--- src/rtl/apb_arbiter_if.sv ---
// rtl/apb_arbiter_if.sv - requester-side and APB-side signal bundle for apb_arbiter
interface apb_arbiter_if #(
    parameter int NREQ = 2,
    parameter int AW   = 32,
    parameter int DW   = 32
);
    logic [NREQ-1:0]    req;
    logic [NREQ-1:0]    req_write;
    logic [NREQ*AW-1:0] req_addr;
    logic [NREQ*DW-1:0] req_wdata;
    logic [NREQ-1:0]    done;
    logic               err;
    logic [DW-1:0]      rdata;
    logic [NREQ-1:0]    gnt;
    logic               PSEL;
    logic               PENABLE;
    logic               PWRITE;
    logic [AW-1:0]      PRWADDR;
    logic [DW-1:0]      PRWDATA;
    logic [DW-1:0]      PRDATA;
    logic               PREADY;

    // master: the arbiter itself (APB master, requester-facing responder)
    modport master (
        input  req, req_write, req_addr, req_wdata, PRDATA, PREADY,
        output done, err, rdata, gnt, PSEL, PENABLE, PWRITE, PRWADDR, PRWDATA
    );

    modport slave (
        output req, req_write, req_addr, req_wdata, PRDATA, PREADY,
        input  done, err, rdata, gnt, PSEL, PENABLE, PWRITE, PRWADDR, PRWDATA
    );
endinterface

--- src/rtl/apb_arbiter.sv ---
// rtl/apb_arbiter.sv - round-robin arbiter sharing one APB master port among NREQ requesters
module apb_arbiter #(
    parameter int NREQ    = 2,
    parameter int AW      = 32,
    parameter int DW      = 32,
    parameter int TIMEOUT = 16
) (
    input  logic          PCLK,
    input  logic          PRESET,
    apb_arbiter_if.master bus
);
    localparam int IW = (NREQ > 1) ? $clog2(NREQ) : 1;
    localparam int CW = $clog2(TIMEOUT);
    localparam logic [IW-1:0]   PTR_RST = IW'(NREQ - 1);
    localparam logic [CW-1:0]   CNT_MAX = CW'(TIMEOUT - 1);
    localparam logic [NREQ-1:0] ONE_HOT = NREQ'(1);

    typedef enum logic [1:0] {S_IDLE, S_SETUP, S_ACCESS} state_t;

    state_t          r_state,   w_state_nxt;
    logic [IW-1:0]   r_ptr,     w_ptr_nxt;
    logic [IW-1:0]   r_win,     w_win_nxt;
    logic [CW-1:0]   r_cnt,     w_cnt_nxt;
    logic            r_psel,    w_psel_nxt;
    logic            r_penable, w_penable_nxt;
    logic            r_pwrite,  w_pwrite_nxt;
    logic [AW-1:0]   r_paddr,   w_paddr_nxt;
    logic [DW-1:0]   r_pwdata,  w_pwdata_nxt;
    logic [NREQ-1:0] r_gnt,     w_gnt_nxt;
    logic [NREQ-1:0] r_done,    w_done_nxt;
    logic            r_err,     w_err_nxt;
    logic [DW-1:0]   r_rdata,   w_rdata_nxt;

    logic [NREQ-1:0] w_elig;
    logic            w_found;
    logic [IW-1:0]   w_pick;

    // A requester still sees its own done this cycle; masking it avoids a duplicate issue.
    assign w_elig = bus.req & ~r_done;

    always_comb begin
        w_found = 1'b0;
        w_pick  = r_ptr;
        for (int k = 1; k <= NREQ; k++) begin
            if (!w_found && w_elig[(int'(r_ptr) + k) % NREQ]) begin
                w_found = 1'b1;
                w_pick  = IW'((int'(r_ptr) + k) % NREQ);
            end
        end
    end

    always_comb begin
        w_state_nxt   = r_state;
        w_ptr_nxt     = r_ptr;
        w_win_nxt     = r_win;
        w_cnt_nxt     = r_cnt;
        w_psel_nxt    = r_psel;
        w_penable_nxt = r_penable;
        w_pwrite_nxt  = r_pwrite;
        w_paddr_nxt   = r_paddr;
        w_pwdata_nxt  = r_pwdata;
        w_gnt_nxt     = r_gnt;
        w_done_nxt    = '0;
        w_err_nxt     = 1'b0;
        w_rdata_nxt   = r_rdata;
        case (r_state)
            S_IDLE: begin
                if (w_found) begin
                    w_state_nxt   = S_SETUP;
                    w_win_nxt     = w_pick;
                    w_ptr_nxt     = w_pick;
                    w_psel_nxt    = 1'b1;
                    w_penable_nxt = 1'b0;
                    w_pwrite_nxt  = bus.req_write[w_pick];
                    w_paddr_nxt   = bus.req_addr[int'(w_pick)*AW +: AW];
                    w_pwdata_nxt  = bus.req_wdata[int'(w_pick)*DW +: DW];
                    w_gnt_nxt     = ONE_HOT << w_pick;
                end else begin
                    w_psel_nxt    = 1'b0;
                    w_penable_nxt = 1'b0;
                    w_pwrite_nxt  = 1'b0;
                    w_paddr_nxt   = '0;
                    w_pwdata_nxt  = '0;
                    w_gnt_nxt     = '0;
                end
            end
            S_SETUP: begin
                w_state_nxt   = S_ACCESS;
                w_penable_nxt = 1'b1;
                w_cnt_nxt     = '0;
            end
            S_ACCESS: begin
                if (bus.PREADY) begin
                    w_state_nxt        = S_IDLE;
                    w_done_nxt[r_win]  = 1'b1;
                    w_psel_nxt         = 1'b0;
                    w_penable_nxt      = 1'b0;
                    w_gnt_nxt          = '0;
                    if (!r_pwrite) begin
                        w_rdata_nxt = bus.PRDATA;
                    end
                end else if (r_cnt == CNT_MAX) begin
                    w_state_nxt        = S_IDLE;
                    w_done_nxt[r_win]  = 1'b1;
                    w_err_nxt          = 1'b1;
                    w_rdata_nxt        = '0;
                    w_psel_nxt         = 1'b0;
                    w_penable_nxt      = 1'b0;
                    w_gnt_nxt          = '0;
                end else begin
                    w_cnt_nxt = r_cnt + 1'b1;
                end
            end
            default: w_state_nxt = S_IDLE;
        endcase
    end

    always_ff @(posedge PCLK) begin
        if (PRESET) begin
            r_state   <= S_IDLE;
            r_ptr     <= PTR_RST;
            r_win     <= '0;
            r_cnt     <= '0;
            r_psel    <= 1'b0;
            r_penable <= 1'b0;
            r_pwrite  <= 1'b0;
            r_paddr   <= '0;
            r_pwdata  <= '0;
            r_gnt     <= '0;
            r_done    <= '0;
            r_err     <= 1'b0;
            r_rdata   <= '0;
        end else begin
            r_state   <= w_state_nxt;
            r_ptr     <= w_ptr_nxt;
            r_win     <= w_win_nxt;
            r_cnt     <= w_cnt_nxt;
            r_psel    <= w_psel_nxt;
            r_penable <= w_penable_nxt;
            r_pwrite  <= w_pwrite_nxt;
            r_paddr   <= w_paddr_nxt;
            r_pwdata  <= w_pwdata_nxt;
            r_gnt     <= w_gnt_nxt;
            r_done    <= w_done_nxt;
            r_err     <= w_err_nxt;
            r_rdata   <= w_rdata_nxt;
        end
    end

    assign bus.PSEL    = r_psel;
    assign bus.PENABLE = r_penable;
    assign bus.PWRITE  = r_pwrite;
    assign bus.PRWADDR = r_paddr;
    assign bus.PRWDATA = r_pwdata;
    assign bus.gnt     = r_gnt;
    assign bus.done    = r_done;
    assign bus.err     = r_err;
    assign bus.rdata   = r_rdata;
endmodule

--- src/flat_wrapper.sv ---
// flat-port wrapper written by rule: the top's interface ports become plain ports
module apb_arbiter_flat 
#(
    parameter int NREQ    = 2,
    parameter int AW      = 32,
    parameter int DW      = 32,
    parameter int TIMEOUT = 16
)
  (PCLK, PRESET, bus_req, bus_req_write, bus_req_addr, bus_req_wdata, bus_PRDATA, bus_PREADY, bus_done, bus_err, bus_rdata, bus_gnt, bus_PSEL, bus_PENABLE, bus_PWRITE, bus_PRWADDR, bus_PRWDATA);
  apb_arbiter_if #(.NREQ(NREQ), .AW(AW), .DW(DW)) bus_i ();
  input  logic PCLK;
  input  logic PRESET;
  input wire logic [$bits(bus_i.req)-1:0] bus_req;
  input wire logic [$bits(bus_i.req_write)-1:0] bus_req_write;
  input wire logic [$bits(bus_i.req_addr)-1:0] bus_req_addr;
  input wire logic [$bits(bus_i.req_wdata)-1:0] bus_req_wdata;
  input wire logic [$bits(bus_i.PRDATA)-1:0] bus_PRDATA;
  input wire logic [$bits(bus_i.PREADY)-1:0] bus_PREADY;
  output wire logic [$bits(bus_i.done)-1:0] bus_done;
  output wire logic [$bits(bus_i.err)-1:0] bus_err;
  output wire logic [$bits(bus_i.rdata)-1:0] bus_rdata;
  output wire logic [$bits(bus_i.gnt)-1:0] bus_gnt;
  output wire logic [$bits(bus_i.PSEL)-1:0] bus_PSEL;
  output wire logic [$bits(bus_i.PENABLE)-1:0] bus_PENABLE;
  output wire logic [$bits(bus_i.PWRITE)-1:0] bus_PWRITE;
  output wire logic [$bits(bus_i.PRWADDR)-1:0] bus_PRWADDR;
  output wire logic [$bits(bus_i.PRWDATA)-1:0] bus_PRWDATA;
  assign bus_i.req = bus_req;
  assign bus_i.req_write = bus_req_write;
  assign bus_i.req_addr = bus_req_addr;
  assign bus_i.req_wdata = bus_req_wdata;
  assign bus_i.PRDATA = bus_PRDATA;
  assign bus_i.PREADY = bus_PREADY;
  assign bus_done = bus_i.done;
  assign bus_err = bus_i.err;
  assign bus_rdata = bus_i.rdata;
  assign bus_gnt = bus_i.gnt;
  assign bus_PSEL = bus_i.PSEL;
  assign bus_PENABLE = bus_i.PENABLE;
  assign bus_PWRITE = bus_i.PWRITE;
  assign bus_PRWADDR = bus_i.PRWADDR;
  assign bus_PRWDATA = bus_i.PRWDATA;
  apb_arbiter #(.NREQ(NREQ), .AW(AW), .DW(DW), .TIMEOUT(TIMEOUT)) u_core (.PCLK(PCLK), .PRESET(PRESET), .bus(bus_i));
endmodule
--- config.mk ---
export PLATFORM = asap7
export DESIGN_NAME = apb_arbiter_flat
export DESIGN_NICKNAME = d
export VERILOG_FILES = /design/src/rtl/apb_arbiter_if.sv /design/src/rtl/apb_arbiter.sv /design/src/flat_wrapper.sv
export SDC_FILE = /design/constraint.sdc
export NUM_CORES = 1
export LEC_CHECK = 0
export BUFFER_PORTS_ARGS = -buffer_cell BUFx2_ASAP7_75t_R
export CAP_MARGIN = 20
export CORE_UTILIZATION = 44
export CORNER = BC
export DETAILED_ROUTE_END_ITERATION = 12
export PLACE_DENSITY = 0.78
export SLEW_MARGIN = 20
export SYNTH_ARGS = -nofsm -noshare
export SYNTH_HDL_FRONTEND = slang
export SYNTH_SLANG_ARGS = --single-unit
--- constraint.sdc ---
# times in ps, capacitances in fF
create_clock -name PCLK -period 190 [get_ports PCLK]
set_clock_uncertainty 10 [all_clocks]
set_input_delay 0 -clock PCLK [delete_from_list [all_inputs] [get_ports PCLK]]
set_output_delay 0 -clock PCLK [all_outputs]
set_load 5 [all_outputs]
After elaboration in Yosys (flattened, before gate mapping)
Cells that the tools add are included.

cells by class
  add/subtract/negate cells = 3
  multipliers = 0
  div/mod/pow operators = 0
  magnitude comparators = 5
  equality and inequality tests = 8
  shift operators = 3
  muxes and demuxes = 37
  bitwise logic cells = 5
  reductions and logical operators = 16

operators by type and width
  operator                                             number
  2-to-1 mux 32 bit                                    5
  variable part select 64 x 7 -> 32 bit                2
  2-to-1 mux 1 bit                                     18
  2-to-1 mux 2 bit                                     6
  2-to-1 mux 4 bit                                     2
  one-hot mux 4 bit (2 select lines)                   1
  AND reduction 2 bit                                  4
  < comparator 2 x 3 -> 1 bit, second input constant   2
  != test 2 bit, second input constant                 3
  one-hot mux 2 bit (3 select lines)                   1
  AND reduction 3 bit                                  2
  nonzero test 2 bit                                   3
  adder 4 x 1 -> 4 bit, second input constant          1
  equality test 4 bit, second input constant           1
  < comparator 1 x 2 -> 1 bit, second input constant   2
  one-hot mux 2 bit (2 select lines)                   1
  != test 3 x 2 -> 1 bit, second input constant        1
  one-hot mux 1 bit (3 select lines)                   1
  nonzero test 3 bit                                   1
  OR reduction 3 bit                                   1
  adder 1 bit, second input constant                   2
  AND 1 bit, first input constant                      2
  AND 2 bit                                            1
  equality test 2 x 1 -> 1 bit, second input constant  1
  other kinds (12)                                     13

word-level totals
  flip-flop bits (word level) = 112
  latch bits = 0
  bits in writable memories = 0
  bits in read-only memories = 0
  bits of input ports = 167
  output and inout port bits = 104
  word-level logic and storage cells = 90
  memories = 0

Logic depth before layout (Yosys ltp)
Gate-level depths: netlist of run 1.

  depth after elaboration = 12
  mapped depth = 7
  depth with buffers taken out = 4

Worst setup path before layout of run 1
No wires, ideal clock.

  path type = register -> register
  from = register u_core.r_ptr
  to = register u_core.r_gnt[1], in the netlist u_core.bus.gnt[1]
  library setup time = 14.8 ps
  data arrival time = 160.6 ps
  data required time = 165.2 ps
  slack = 4.5 ps
  cell stages (with the launch flop) = 7
  buffers on the path = 2
  clock period less this slack = 185.5 ps
  cells stage by stage = DFFHQNx1 AO21x1 BUFx3 BUFx2 AND2x2 OR4x1 OAI21x1

between the ends
  word-level cells in the longest chain between the ends = 11
  elaborated cells on any way between the ends = 17
  classes of those cells = 2 x add/sub; 1 x shift; 12 x mux; 2 x reduce/logical

ends and longest elaborated chain
  what                                                 RTL line                              text
  start, declared                                      apb_arbiter.sv:21                     logic [IW-1:0] r_ptr, w_ptr_nxt;
  start signal, assigned                               apb_arbiter.sv:135                    r_ptr <= w_ptr_nxt;
  adder 1 bit                                          apb_arbiter.sv:45, apb_arbiter.sv:47
  2-to-1 mux 1 bit (not written as such) (3 in a row)  apb_arbiter.sv:45                     if (!w_found && w_elig[(int'(r_ptr) + k) % NREQ]) begin
  2-to-1 mux 1 bit                                     apb_arbiter.sv:45
  zero test 1 bit                                      apb_arbiter.sv:45
  logical AND 1 bit                                    apb_arbiter.sv:45
  2-to-1 mux 1 bit                                     apb_arbiter.sv:45
  left shift 1 x 1 -> 2 bit                            apb_arbiter.sv:77                     w_gnt_nxt = ONE_HOT << w_pick;
  2-to-1 mux 2 bit *                                   apb_arbiter.sv:68                     if (w_found) begin
  one-hot mux 2 bit (2 select lines) *                 apb_arbiter.sv:66                     case (r_state)
  end signal, assigned                                 apb_arbiter.sv:143                    r_gnt <= w_gnt_nxt;
  end, declared                                        apb_arbiter.sv:29                     logic [NREQ-1:0] r_gnt, w_gnt_nxt;

Every way passes the cells marked *; elsewhere a longest branch is shown, timed or not. The select of a mux whose other input is x is not followed.
A chain may end at the register's enable or synchronous reset.

Worst setup path after layout of run 1
  from = register u_core.r_ptr
  to = register u_core.r_pwdata[3], in the netlist u_core.bus.PRWDATA[3]

between the ends
  word-level cells in the longest chain between the ends = 10
  elaborated cells on any way between the ends = 16
  classes of those cells = 2 x add/sub; 1 x shift; 11 x mux; 2 x reduce/logical

ends and longest elaborated chain
  what                                                 RTL line                              text
  adder 1 bit                                          apb_arbiter.sv:45, apb_arbiter.sv:47
  2-to-1 mux 1 bit (not written as such) (3 in a row)  apb_arbiter.sv:45
  2-to-1 mux 1 bit                                     apb_arbiter.sv:45
  zero test 1 bit                                      apb_arbiter.sv:45
  logical AND 1 bit                                    apb_arbiter.sv:45
  2-to-1 mux 1 bit                                     apb_arbiter.sv:45
  variable part select 64 x 7 -> 32 bit                apb_arbiter.sv:76                     w_pwdata_nxt = bus.req_wdata[int'(w_pick)*DW +: DW];
  2-to-1 mux 32 bit *                                  apb_arbiter.sv:68
  end signal, assigned                                 apb_arbiter.sv:142                    r_pwdata <= w_pwdata_nxt;
  end, declared                                        apb_arbiter.sv:28                     logic [DW-1:0] r_pwdata, w_pwdata_nxt;

Marked as above.

==> results by stage, run 1 <==
Min path:
- In this run the most critical hold path is launched from bus_req_wdata[33].
- For hold timing, the worst endpoint is u_core.bus.PRWDATA[1]$_SDFFE_PP0P_.
- The worst hold path belongs to the class in -> reg.
- The worst hold path passes through 5 cells.

Timing:
- The worst slew margin relative to its limit is 71.23%.
- The worst-margin pin slew is about 90 ps.
- Setup violations remaining at the end of the flow were counted as 1.
- The count of final max-slew check failures was 0.
- The count of final hold-check violations is 61.
- Dividing the final minimum period by the clock period gives 100.2%.
- Across all setup checks in the final design, the least slack found is -0.4502 ps.
- The worst hold margin is -12.61 ps.
- The highest attainable clock frequency is about 5300 MHz.
- The smallest clock period supported by the final layout is computed as 190.5 ps.

Yosys:
- The synthesized area divided by synthesized cell count is 0.1240 um^2.
- The leading area contributor after synthesis is DFFHQNx1_ASAP7_75t_R.
- The netlist uses 27 different library cells.
- The mapped netlist covers between 70 and 80 um^2.
- INVx1_ASAP7_75t_R is the most common cell in the netlist.
- In the synthesized netlist the dominant register cell turns out to be DFFHQNx1_ASAP7_75t_R.
- The post-synthesis register bit count is approximately 110.
- Sorting the synthesized cells by area gives the leading types as DFFHQNx1_ASAP7_75t_R, AO32x1_ASAP7_75t_R, AO21x1_ASAP7_75t_R.
- Counting instances in the post-synthesis netlist gives the leading cell types as INVx1_ASAP7_75t_R, DFFHQNx1_ASAP7_75t_R, AO21x1_ASAP7_75t_R.
- After synthesis, the largest area contributor takes up between 40% and 50% of total cell area.
- For this run, asynchronously set or reset flops after synthesis account for 0%.
- Summing the sequential cell areas from Yosys gives a little over two fifths of the chip area.
- The net count after synthesis is 792.
- Synthesis produced 625 cells.
- For this run, the number of Yosys warnings is 1.

Detailed routing:
- The total vias in the final route is ~9500.
- For this run, the detailed router's first-pass iteration total came to 4.
- Using the TritonRoute via totals, the vias-per-cell ratio works out to 6.695.
- For this block, wires on M2 add up to approximately 900 um.
- After detailed routing, the number of remaining DRC violations is 0.
- The number of antenna-violating nets in the routed design is 0.
- Dividing the detail-routed wire length by the instance count gives between 2 and 2.5 um.
- The length of routed M4 wiring is around 480 um.
- Summed over all layers, the routed wires come to slightly above 3000 um.
- In this run, the number of DRC markers left after iteration 0 of detailed routing was around 190.
- The M3 layer wire length in the routed design is approximately 1600 um.

Setup path:
- The required time at the worst-slack endpoint is 222 ps.
- The largest single stage delay on the critical path is 48 ps.
- The highest net fanout along the worst path is 33.
- The reg-to-reg critical path endpoint is u_core.bus.PRWDATA[3]$_SDFFE_PP0P_.
- The element type at the critical path start is a register.
- Tracing the worst setup path back leads to its startpoint at u_core.r_ptr$_SDFFE_PP1P_.
- In this run the critical register-to-register path is launched from u_core.r_ptr$_SDFFE_PP1P_.
- Traced cell by cell, the critical path runs through NAND3x1 -> BUFx6f -> AND3x1 -> AO21x1 -> AO32x1.
- Across all register-to-register paths, the minimum setup slack is -0.5 ps.
- The number of cell instances on the worst register-to-register path is 5.
- The critical path arrival is ~220 ps.
- The slowest stage of the critical path is the DFFHQNx1_ASAP7_75t_R cell.
- The kind of end point of the critical path is a register.
- The worst setup path is of the reg -> reg kind.

CTS:
- The insertion delay of the later-clocked pin in the worst-skew pair is about 51 ps.
- Clock tree synthesis inserted a total of 9 buffers.
- The clock net sink count is around 110.
- The number of H-tree levels is 3.
- The number of buffers on the longest clock path is 2.
- The TritonCTS clock tree is done.
- Clock-pin slew was measured on the worst setup and hold paths at ~23 ps.
- The master cell of the clock root buffer is BUFx4_ASAP7_75t_R.

Floorplan:
- The die is 15.27 um wide.
- The number of top-level pins is ~270.
- Once the floorplan was initialized, standard cells occupied a little under half of the core.
- The die covers 233.3 um^2.
- Row generation in the floorplan step produced 48 rows.
- The core box area is 171.5 um^2.
- The vertical die dimension is 15.27 um.

Global route:
- The aggregate global-route resource usage is between 10% and 20%.
- The maximum number of pins on one net before global-route repair is 66.
- The global-route wire length before repair is approximately 3600 um.
- Summed over all layers, the global routing overflow is 0.
- The number of global-route vias before repair is about 7500.

Finish:
- The post-route standard cell area excluding fillers is around 130 um^2.
- The multi-input combinational cells in the finished layout cover a total of approximately 34 um^2.
- Of the cells placed in the final design, the portion with a size suffix greater than 1 is 60.55%.
- After the last flow step, the layout net total stands at ~1500.
- The number of antenna diodes in the final layout is 0.
- In the final layout, flip-flops and latches occupy between 30 and 40 um^2.
- The layout has roughly 630 filler cells.
- The area added between synthesis and finish is 70.89%.

Power:
- Summed over all nets, the switching power comes to between 0.7 and 0.8 mW.
- Dividing total power by cell area gives a power density of roughly 19000 mW/mm^2.
- The total chip power is 2.483 mW.
- The static leakage is just over 80 nW.
- The sequential group share of total power is 41.0%.
- The net switching fraction of the power is 31.88%.
- The worst voltage drop across the vdd grid is approximately 6.6 mV.
- The internal power summed over all cells is approximately 1.7 mW.
- The part of the power in the clock network is a little under a quarter.
- The logic gate share of total power is a little over a third.

Run status:
- The run finished, with violations left.
- The checks that failed: hold timing, setup timing.

Run:
- The tool flagged a number of max-cap violations equal to 0.

Placed design:
- After detailed placement, the total cell area comes to 98.25 um^2.
- The count of buffers added on input and output ports is 270.
- At the end of routability-driven placement, the weighted congestion stood at 0.5833.
- The HPWL after detailed placement is about 1500 um.
[stage by stage]
step                      std cells  hold slack [ps]  setup TNS [ps]  utilization (%)  setup WS, ps
after floorplan                 625            1.076               0                -         4.540
after global placement          961            8.413               0            57.30         8.522
after detailed placement        961            8.149               0            57.30         4.768
after CTS                      1174           -38.35               0            66.88         6.892
after global routing           1414           -15.38          -2.196            77.26        -1.417
final                          1414           -12.61         -0.4502            77.26       -0.4502
[cell families (layout without fill, tap and decap cells)]
kind of cell / count (synthesis) / after routing / share of synthesized area (%)
buf+inv: 200 / 893 / 14.50
compound gates: 183 / 183 / 26.22
simple gates: 130 / 130 / 17.15
flops: 112 / 112 / 42.13
[flip-flops by register name (all words and copies together) (netlist names)]
name                flops
u_core.bus.gnt          2
u_core.bus.PENABLE      1
u_core.bus.PRWADDR     32
u_core.r_ptr            1
u_core.bus.done         2
u_core.bus.rdata       32
u_core.bus.PSEL         1
u_core.r_state          2
u_core.r_win            1
u_core.bus.PRWDATA     32
u_core.bus.err          1
u_core.r_cnt            4
u_core.bus.PWRITE       1
[worst max-delay path, delay by kind of cell (launching register included)]
kind | cells | cell delay [ps]
buffers and inverters | 1 | 27
AND/OR/NAND/NOR | 2 | 52
AO/OA/AOI/OAI | 2 | 32
flip-flops | 1 | 48
[power groups by stage]
stage / clock network (mW) / registers (mW) / logic, mW
2_1_floorplan: 0 / 1.05 / 0.482
3_3_place_gp: 0 / 1.05 / 0.666
3_5_place_dp: 0 / 1.05 / 0.667
4_1_cts: 0.559 / 1.02 / 0.754
5_1_grt: 0.580 / 1.02 / 0.922
6_report: 0.562 / 1.02 / 0.902
[layout make-up]
| class | instances | share of cell area (%) |
|---|---|---|
| timing repair buffer | 734 | 41.47 |
| multi-input combinational | 313 | 25.43 |
| tap | 96 | 2.113 |
| inverter | 143 | 4.766 |
| clock inverter | 2 | 0.1541 |
| sequential | 112 | 24.66 |
| clock buffer | 14 | 1.398 |
[worst max path at each step]
stage | slack [ps] | endpoint | cells after the start
6_report | -0.5 | u_core.bus.PRWDATA[3]$_SDFFE_PP0P_ | 5
5_1_grt | -1 | u_core.bus.PRWDATA[3]$_SDFFE_PP0P_ | 5
4_1_cts | 7 | u_core.bus.PRWADDR[27]$_SDFFE_PP0P_ | 5
3_5_place_dp | 5 | u_core.bus.PRWADDR[27]$_SDFFE_PP0P_ | 5
3_3_place_gp | 9 | u_core.bus.PRWADDR[26]$_SDFFE_PP0P_ | 5
2_1_floorplan | 5 | u_core.bus.gnt[1]$_SDFFE_PP0P_ | 6
[metal layers]
metal	GRT usage [%]	vias up	part of all wire, %
M1	-	3494	-
M2	24.14	4765	29
M3	24.02	1030	51
M4	7.077	176	16
M5	4.468	2	5.2
M6	0	0	0.032
M7	0	-	0
[layout by cell type, fill, tap and decap left out, types with 6 or more instances in the layout]
cell type / synthesis / layout
AND3x1_ASAP7_75t_R: 71 / 71
BUFx3_ASAP7_75t_R: 8 / 13
AND2x4_ASAP7_75t_R: 30 / 30
AO21x1_ASAP7_75t_R: 72 / 71
INVx1_ASAP7_75t_R: 142 / 141
NAND2x1_ASAP7_75t_R: 7 / 6
BUFx6f_ASAP7_75t_R: 5 / 14
DFFHQNx1_ASAP7_75t_R: 112 / 111
BUFx4_ASAP7_75t_R: 0 / 9
OAI22x1_ASAP7_75t_R: 33 / 33
AO32x1_ASAP7_75t_R: 65 / 65
BUFx2_ASAP7_75t_R: 41 / 706
[what timing repair did]
action	in CTS	in global routing
endpoints found under the hold margin	112	80
hold buffers	197	237
endpoints found under the setup margin	0	24
setup buffers	0	1
gates resized for setup	0	8
Power figures use the tool's default switching activity.
==> inputs of run 2 (changes only) <==
CORE_MARGIN = 3   (was unset)
clock period = 150 ps   (was 190 ps; I/O delays follow)
==> results by stage, run 2 (synthesis results as in run 1) <==
Floorplan:
- The die covers around 370 um^2.
- The core region is roughly 170 um^2.
- The starting utilization of the core area is a little under half.
- The number of top-level pins is about 270.
- The die width is roughly 19 um.
- The vertical die dimension is just under 20 um.
- The floorplan has 48 rows.

Power:
- The worst-case IR drop observed on VDD is ~9.3 mV.
- Combinational logic burns between 30% and 40% of the power.
- The part of the power in the clock network is between 15 and 20%.
- Summed over all nets, the switching power comes to between 1 and 1.5 mW.
- The static leakage is 86.38 nW.
- Cell internal power was estimated by the tool at ~2.1 mW.
- Net switching is between 30 and 40% of the power.
- In this run the power density over the cells is about 23000 mW/mm^2.
- Per report_power, the sequential group accounts for about two fifths of the total.

Detailed routing:
- The DRC violations left is 0.
- In the detailed route, the total length drawn on M3 is about 1700 um.
- The first-pass detailed-route iteration total is 4.
- The total routed wire length on the M2 layer is around 960 um.
- The routed design has 3694 um of wire.
- Wire segments on M4 add up to about 620 um in the final route.
- The number of design-rule violations left by the first detailed-router iteration is roughly 300.
- The wire length per cell after detailed routing is 2.541 um.
- The detailed router placed around 9700 vias in this run.
- After detailed routing, the number of vias per cell comes to around 6.7.
- Once detail routing completed, the nets flagged for antenna violations numbered 0.

CTS:
- The clock passes through at most 2 buffers.
- The clock net sink count is ~110.
- The clock transition time at the flip-flop clock pins of the worst setup and hold paths is 24 ps.
- CTS placed an instance of BUFx4_ASAP7_75t_R at the clock tree root.
- The TritonCTS clock tree is done.
- The insertion delay of the later-clocked pin in the worst-skew pair is around 50 ps.
- The number of clock buffers inserted by TritonCTS is 9.
- The number of H-tree levels is 3.

Setup path:
- Across all register-to-register paths, the minimum setup slack is -34 ps.
- STA classifies the critical path endpoint as a register.
- The number of cell instances on the worst register-to-register path is 5.
- In this run the worst path has a maximum fanout of 8.
- The worst flop-to-flop path startpoint is u_core.bus.done[0]$_SDFF_PP0_.
- The reg-to-reg critical path endpoint is u_core.bus.PRWADDR[16]$_SDFFE_PP0P_.
- STA puts the critical path data arrival time at 214 ps.
- The largest individual stage delay along the critical path comes from the cell DFFHQNx1_ASAP7_75t_R.
- Traced cell by cell, the critical path runs through AO21x2 -> NAND2x2 -> BUFx2 -> AO21x1 -> AO32x1.
- The element type at the critical path start is a register.
- By startpoint and endpoint, the worst setup path is classified as reg -> reg.
- The largest single stage delay on the critical path is 41 ps.
- The required time at the worst-slack endpoint is ~180 ps.

Finish:
- Leaving out fill and tap cells, the most frequent cell in the layout is BUFx2_ASAP7_75t_R.
- The area growth from synthesis to layout is 76.11%.
- For this run, the post-layout net count is roughly 1500.
- Once layout is complete, the cells apart from fillers number around 1500.
- The repair_antennas step left the layout with diodes totalling 0.
- The top cell types in the final layout, fill and taps aside, are BUFx2_ASAP7_75t_R, INVx1_ASAP7_75t_R, DFFHQNx1_ASAP7_75t_R.
- Cells with a size suffix above 1 make up approximately 62% of the layout.
- The layout has between 600 and 700 filler cells.

Timing:
- Based on the critical path, the design can be clocked at up to 5449 MHz.
- For the pin with the worst max-slew slack, the measured transition is ~63 ps.
- The worst hold margin is -12.25 ps.
- The slack of the critical path is -33.50 ps.
- The setup violation total in the final timing report is about 110.
- The smallest clock period supported by the final layout is computed as roughly 180 ps.
- The count of final hold-check violations is between 60 and 70.
- Setup repair after global routing could not meet its margin everywhere.
- The worst path uses 122.3% of the clock period.
- The count of final max-slew check failures is 0.
- The worst pin sits at a relative slew slack of between 80 and 90%.

Global route:
- The global-route wire length before repair is around 4200 um.
- The aggregate global-route resource usage is between 9 and 10%.
- The overflow left after global routing is 0.
- The number of global-route vias before repair is 7679.
- The maximum number of pins on one net before global-route repair is 40.

Placed design:
- Summed over all nets, the half-perimeter wirelength after detailed placement is just over 2000 um.
- The worst-case setup slack after placement is -28.88 ps.
- Port buffering added between 200 and 300 buffers.
- The number of placed instances with taps included is slightly below 1000.
- At the end of routability-driven placement, the weighted congestion stood at ~0.57.

Min path:
- The number of instances on the worst hold path is 5.
- The worst hold endpoint is u_core.bus.PRWADDR[2]$_SDFFE_PP0P_.
- The path category of the worst min-delay check is in -> reg.
- The source of the worst hold timing path is bus_req_addr[34].

Run:
- Max-cap violations in this run came to 0.

Run status:
- The flow ran to the end, but the final reports show violations.
- The final reports fail on hold timing, setup timing.
==> run 2: metal layers <==
layer / share of wire [%] / vias up / global-route usage, %
M1: - / 3574 / -
M2: 26 / 4879 / 15.83
M3: 47 / 1023 / 16.45
M4: 17 / 258 / 6.752
M5: 11 / 2 / 6.549
M6: 0 / 0 / 0
M7: 0 / - / 0
==> run 2: how the worst max path moves through the flow <==
| stage | start | end | slack, ps |
|---|---|---|---|
| 3_3_place_gp | u_core.r_ptr$_SDFFE_PP1P_ | u_core.bus.PRWADDR[21]$_SDFFE_PP0P_ | -27 |
| 2_1_floorplan | u_core.r_cnt[0]$_SDFFE_PP0P_ | u_core.bus.rdata[0]$_SDFFE_PP0P_ | -35 |
| 4_1_cts | u_core.r_ptr$_SDFFE_PP1P_ | u_core.bus.gnt[0]$_SDFFE_PP0P_ | -23 |
| 5_1_grt | u_core.bus.done[0]$_SDFF_PP0_ | u_core.bus.PRWADDR[17]$_SDFFE_PP0P_ | -40 |
| 6_report | u_core.bus.done[0]$_SDFF_PP0_ | u_core.bus.PRWADDR[16]$_SDFFE_PP0P_ | -34 |
| 3_5_place_dp | u_core.r_ptr$_SDFFE_PP1P_ | u_core.bus.PRWADDR[26]$_SDFFE_PP0P_ | -29 |
==> run 2: through the flow <==
step | hold slack, ps | area [um^2] | setup TNS (ps) | power [mW] | utilization [%]
4_1_cts | -37.44 | 117.5 | -1975 | 2.865 | 68.53
2_1_floorplan | 1.076 | 78.67 | -2650 | 1.963 | -
5_1_grt | -14.95 | 136.5 | -2955 | 3.136 | 79.63
6_report | -12.25 | 136.5 | -2532 | 3.076 | 79.63
3_3_place_gp | 14.98 | 99.79 | -2582 | 2.203 | 58.20
3_5_place_dp | 14.84 | 99.79 | -2672 | 2.208 | 58.20
==> run 2: area by class of cell <==
class                   count  area [um^2]  share of cell area, %
repair buffers            775        59.25                  43.40
multi-input cells         313        34.07                  24.96
flip-flops and latches    112        32.67                  23.93
inverters                 143        6.328                  4.635
well taps                  96        2.799                  2.050
clock buffers              12        1.181                 0.8650
clock inverters             3       0.2187                 0.1602
==> run 2: power by group through the flow <==
stage | logic [mW] | registers [mW] | clock network (mW)
2_1_floorplan | 0.634 | 1.33 | 0
3_5_place_dp | 0.876 | 1.33 | 0
6_report | 1.22 | 1.29 | 0.569
3_3_place_gp | 0.872 | 1.33 | 0
4_1_cts | 1.02 | 1.29 | 0.560
5_1_grt | 1.25 | 1.29 | 0.596
==> run 2: timing repair <==
item                                    in CTS  in global routing
resized for setup                           22                 21
hold endpoints to repair                   112                110
gates cloned                                 5                  6
hold buffers                               202                243
pin swaps                                   44                 35
endpoints found under the setup margin     110                114
setup buffers                                5                  4
==> run 2: worst max-delay path: cells and delay by family (launching register included) <==
kind,cells,cell delay [ps]
flip-flops,1,41
AND/OR/NAND/NOR,1,29
buffers and inverters,1,27
AO/OA/AOI/OAI,3,65
==> inputs of run 3 (changes only) <==
CORE_UTILIZATION = 45   (was 44)
PLACE_DENSITY = 0.76   (was 0.78)
clock period = 190 ps   (was 150 ps; I/O delays follow)
==> results by stage, run 3 (synthesis results as in run 1) <==
Run status:
- The flow ran to the end, but the final reports show violations.
- The final reports fail on hold timing, setup timing.

Floorplan:
- The die covers roughly 370 um^2.
- The floorplan step defined a core boundary enclosing approximately 170 um^2.
- The starting utilization of the core area is roughly 47%.
- The initialized floorplan defines between 40 and 50 standard-cell rows.
- The die is around 19 um wide.
- The number of top-level pins is approximately 270.
- The vertical die dimension is approximately 19 um.

Detailed routing:
- The total detailed-routing wirelength is roughly 3600 um.
- The total vias in the final route is slightly above 9000.
- The first routing iteration left approximately 190 violations.
- Dividing the detail-routed wire length by the instance count gives ~2.5 um.
- The total routed wire length on the M2 layer is 1031 um.
- The M3 layer wire length in the routed design is about 1600 um.
- In the routed layout, each cell is associated on average with a via count of ~6.6.
- After detailed routing, the number of remaining DRC violations is 0.
- The first-pass detailed-route iteration total is 4.
- The length of routed M4 wiring is around 660 um.
- The detail route stage leaves a number of antenna-violating nets equal to 0.

CTS:
- CTS placed an instance of BUFx4_ASAP7_75t_R at the clock tree root.
- The clock transition time at the flip-flop clock pins of the worst setup and hold paths is around 24 ps.
- The clock net sink count is roughly 110.
- The H-tree was split into 3 levels.
- The insertion delay of the later-clocked pin in the worst-skew pair is 51 ps.
- TritonCTS built the clock tree.
- The number of buffers on the longest clock path is 2.
- The number of clock buffers added by TritonCTS is 9.

Global route:
- The number of global-route vias before repair was 7484.
- Entering global routing, the biggest net connects 67 pins.
- The first global-routing pass estimated between 4000 and 5000 um of wire.
- Across every metal layer, demand over resource in global routing totals under 10%.
- For this run the aggregate overflow at the end of global routing stands at 0.

Setup path:
- In this run the critical register-to-register path is captured at u_core.bus.PRWADDR[6]$_SDFFE_PP0P_.
- In this run the worst setup path begins at u_core.r_ptr$_SDFFE_PP1P_.
- The critical path arrival is about 220 ps.
- At the worst endpoint, the required time is about 220 ps.
- The critical path goes through NAND3x2 -> BUFx3 -> BUFx16f -> AND3x1 -> AO21x1 -> AO32x1.
- The critical path contains buffers and inverters numbering 2 combined.
- Counting cells, the worst reg-to-reg path comes to 6.
- The largest single stage delay on the critical path is 53 ps.
- The cell type of the slowest stage on the worst timing path is DFFHQNx2_ASAP7_75t_R.
- Grouping stages by cell kind, the critical path spends the most delay in flip-flops.
- The start-to-end type of the worst setup path is reg -> reg.
- The element type at the critical path start is a register.
- The register-to-register path setup slack is -2 ps.
- The critical path runs through a total of 6 cells.
- The kind of end point of the critical path is a register.
- In this run the worst path has a maximum fanout of 33.
- The startpoint identified for the worst register-to-register timing path is u_core.r_ptr$_SDFFE_PP1P_.

Power:
- The power density of the placed cells is 19470 mW/mm^2.
- The analysis attributes to cell leakage a power of about 84 nW.
- Across the VDD grid, the largest voltage drop is a little under 9 mV.

Finish:
- Leaving out fill and tap cells, the most frequent cells in the layout are BUFx2_ASAP7_75t_R, INVx1_ASAP7_75t_R, DFFHQNx1_ASAP7_75t_R.
- The final net count is about 1500.
- The final non-filler cell total is ~1400.
- The fraction of the core area covered by cells at the end of the flow is 80.50%.
- The library cell used most frequently in the layout, excluding fill and tap cells, is BUFx2_ASAP7_75t_R.
- The area added between synthesis and finish is 72.20%.
- The layout cell share with drive strength beyond 1 is approximately 61%.
- The number of antenna diodes in the final layout is 0.

Timing:
- After layout, the minimum clock period comes to roughly 190 ps.
- The worst pin sits at a relative slew slack of approximately three fifths.
- The highest attainable clock frequency is between 5000 and 6000 MHz.
- Setup total negative slack on the finished layout was measured at -1.646 ps.
- The count of final hold-check violations came to 65.
- Setup slack on the critical path of the routed design comes to -1.646 ps.
- The worst hold margin is -12.59 ps.
- The final cycle utilization of the critical path is 100.9%.
- The count of final max-slew check failures is 0.
- The setup violation total in the final timing report is 1.
- The worst-margin pin slew is between 100 and 150 ps.

Placed design:
- Port buffering added 270 buffers.
- The wire-length estimate of the detail-placed layout is ~2000 um.
- The final weighted congestion of routability-driven global placement is 0.5619.
- OpenSTA, run right after detailed placement, puts the worst setup slack at 4.342 ps.
- The number of placed instances with taps included is roughly 960.

Min path:
- The path category of the worst min-delay check is in -> reg.
- The number of instances on the worst hold path is 5.
- The path with the worst hold slack has its endpoint at u_core.bus.PRWADDR[31]$_SDFFE_PP0P_.
- The source of the worst hold timing path is bus_req_addr[63].

Run:
- Max-cap violations in this run came to 0.
==> run 3: cell count changes in the layout (fill, tap and decap cells not counted), moves of 2 or more <==
cell and change:
BUFx12f_ASAP7_75t_R -2, BUFx2_ASAP7_75t_R -14, BUFx24_ASAP7_75t_R +4, BUFx3_ASAP7_75t_R -13, BUFx6f_ASAP7_75t_R -15
==> run 3: routing by layer <==
| layer | part of all wire [%] | vias to the layer above | track usage (%) |
|---|---|---|---|
| M2 | 29 | 4652 | 16.02 |
| M4 | 19 | 162 | 8.940 |
| M6 | 0 | 0 | 0 |
| M1 | - | 3493 | - |
| M7 | 0 | - | 0 |
| M3 | 45 | 947 | 15.27 |
| M5 | 7.7 | 0 | 5.280 |
==> run 3: power breakdown <==
group          internal (mW)  switching (mW)  total, mW
registers              0.989          0.0300       1.02
logic                  0.456           0.453      0.909
clock network          0.347           0.324      0.671
total                   1.79           0.806       2.60
==> run 3: tightest hold or removal path: cells and delay by family <==
| family | cells | cell delay (ps) |
|---|---|---|
| AOI/OAI and AO/OA | 2 | 26 |
| buffers and inverters | 3 | 35 |
==> run 3: worst max-delay path by stage <==
stage,to,slack (ps)
floorplan,u_core.bus.gnt[1]$_SDFFE_PP0P_,5
global placement,u_core.bus.PRWDATA[0]$_SDFFE_PP0P_,6
detailed placement,u_core.bus.PRWDATA[9]$_SDFFE_PP0P_,4
CTS,u_core.bus.rdata[22]$_SDFFE_PP0P_,3
global route,u_core.bus.PRWADDR[6]$_SDFFE_PP0P_,-2
finish,u_core.bus.PRWADDR[6]$_SDFFE_PP0P_,-2
==> run 3: cell type report <==
type                    instances  area [um^2]
fillers                       608        32.34
clock buffers                  13        2.347
multi-input cells             313        33.88
flip-flops and latches        112        32.69
inverters                     143        6.313
clock inverters                 3       0.2624
repair buffers                734        55.26
well taps                      94        2.741
==> run 3: through the flow <==
step | instance area (um^2) | total power [mW]
4_1_cts | 115.3 | 2.446
3_3_place_gp | 98.43 | 1.723
5_1_grt | 133.5 | 2.651
2_1_floorplan | 77.52 | 1.531
6_report | 133.5 | 2.599
3_5_place_dp | 98.43 | 1.726
==> run 3: what timing repair did <==
| item | 4_1_cts | 5_1_grt |
|---|---|---|
| hold endpoints to repair | 112 | 105 |
| hold buffers | 196 | 236 |
| setup buffers | 0 | 4 |
| resized for setup | 0 | 6 |
| setup endpoints to repair | 0 | 60 |
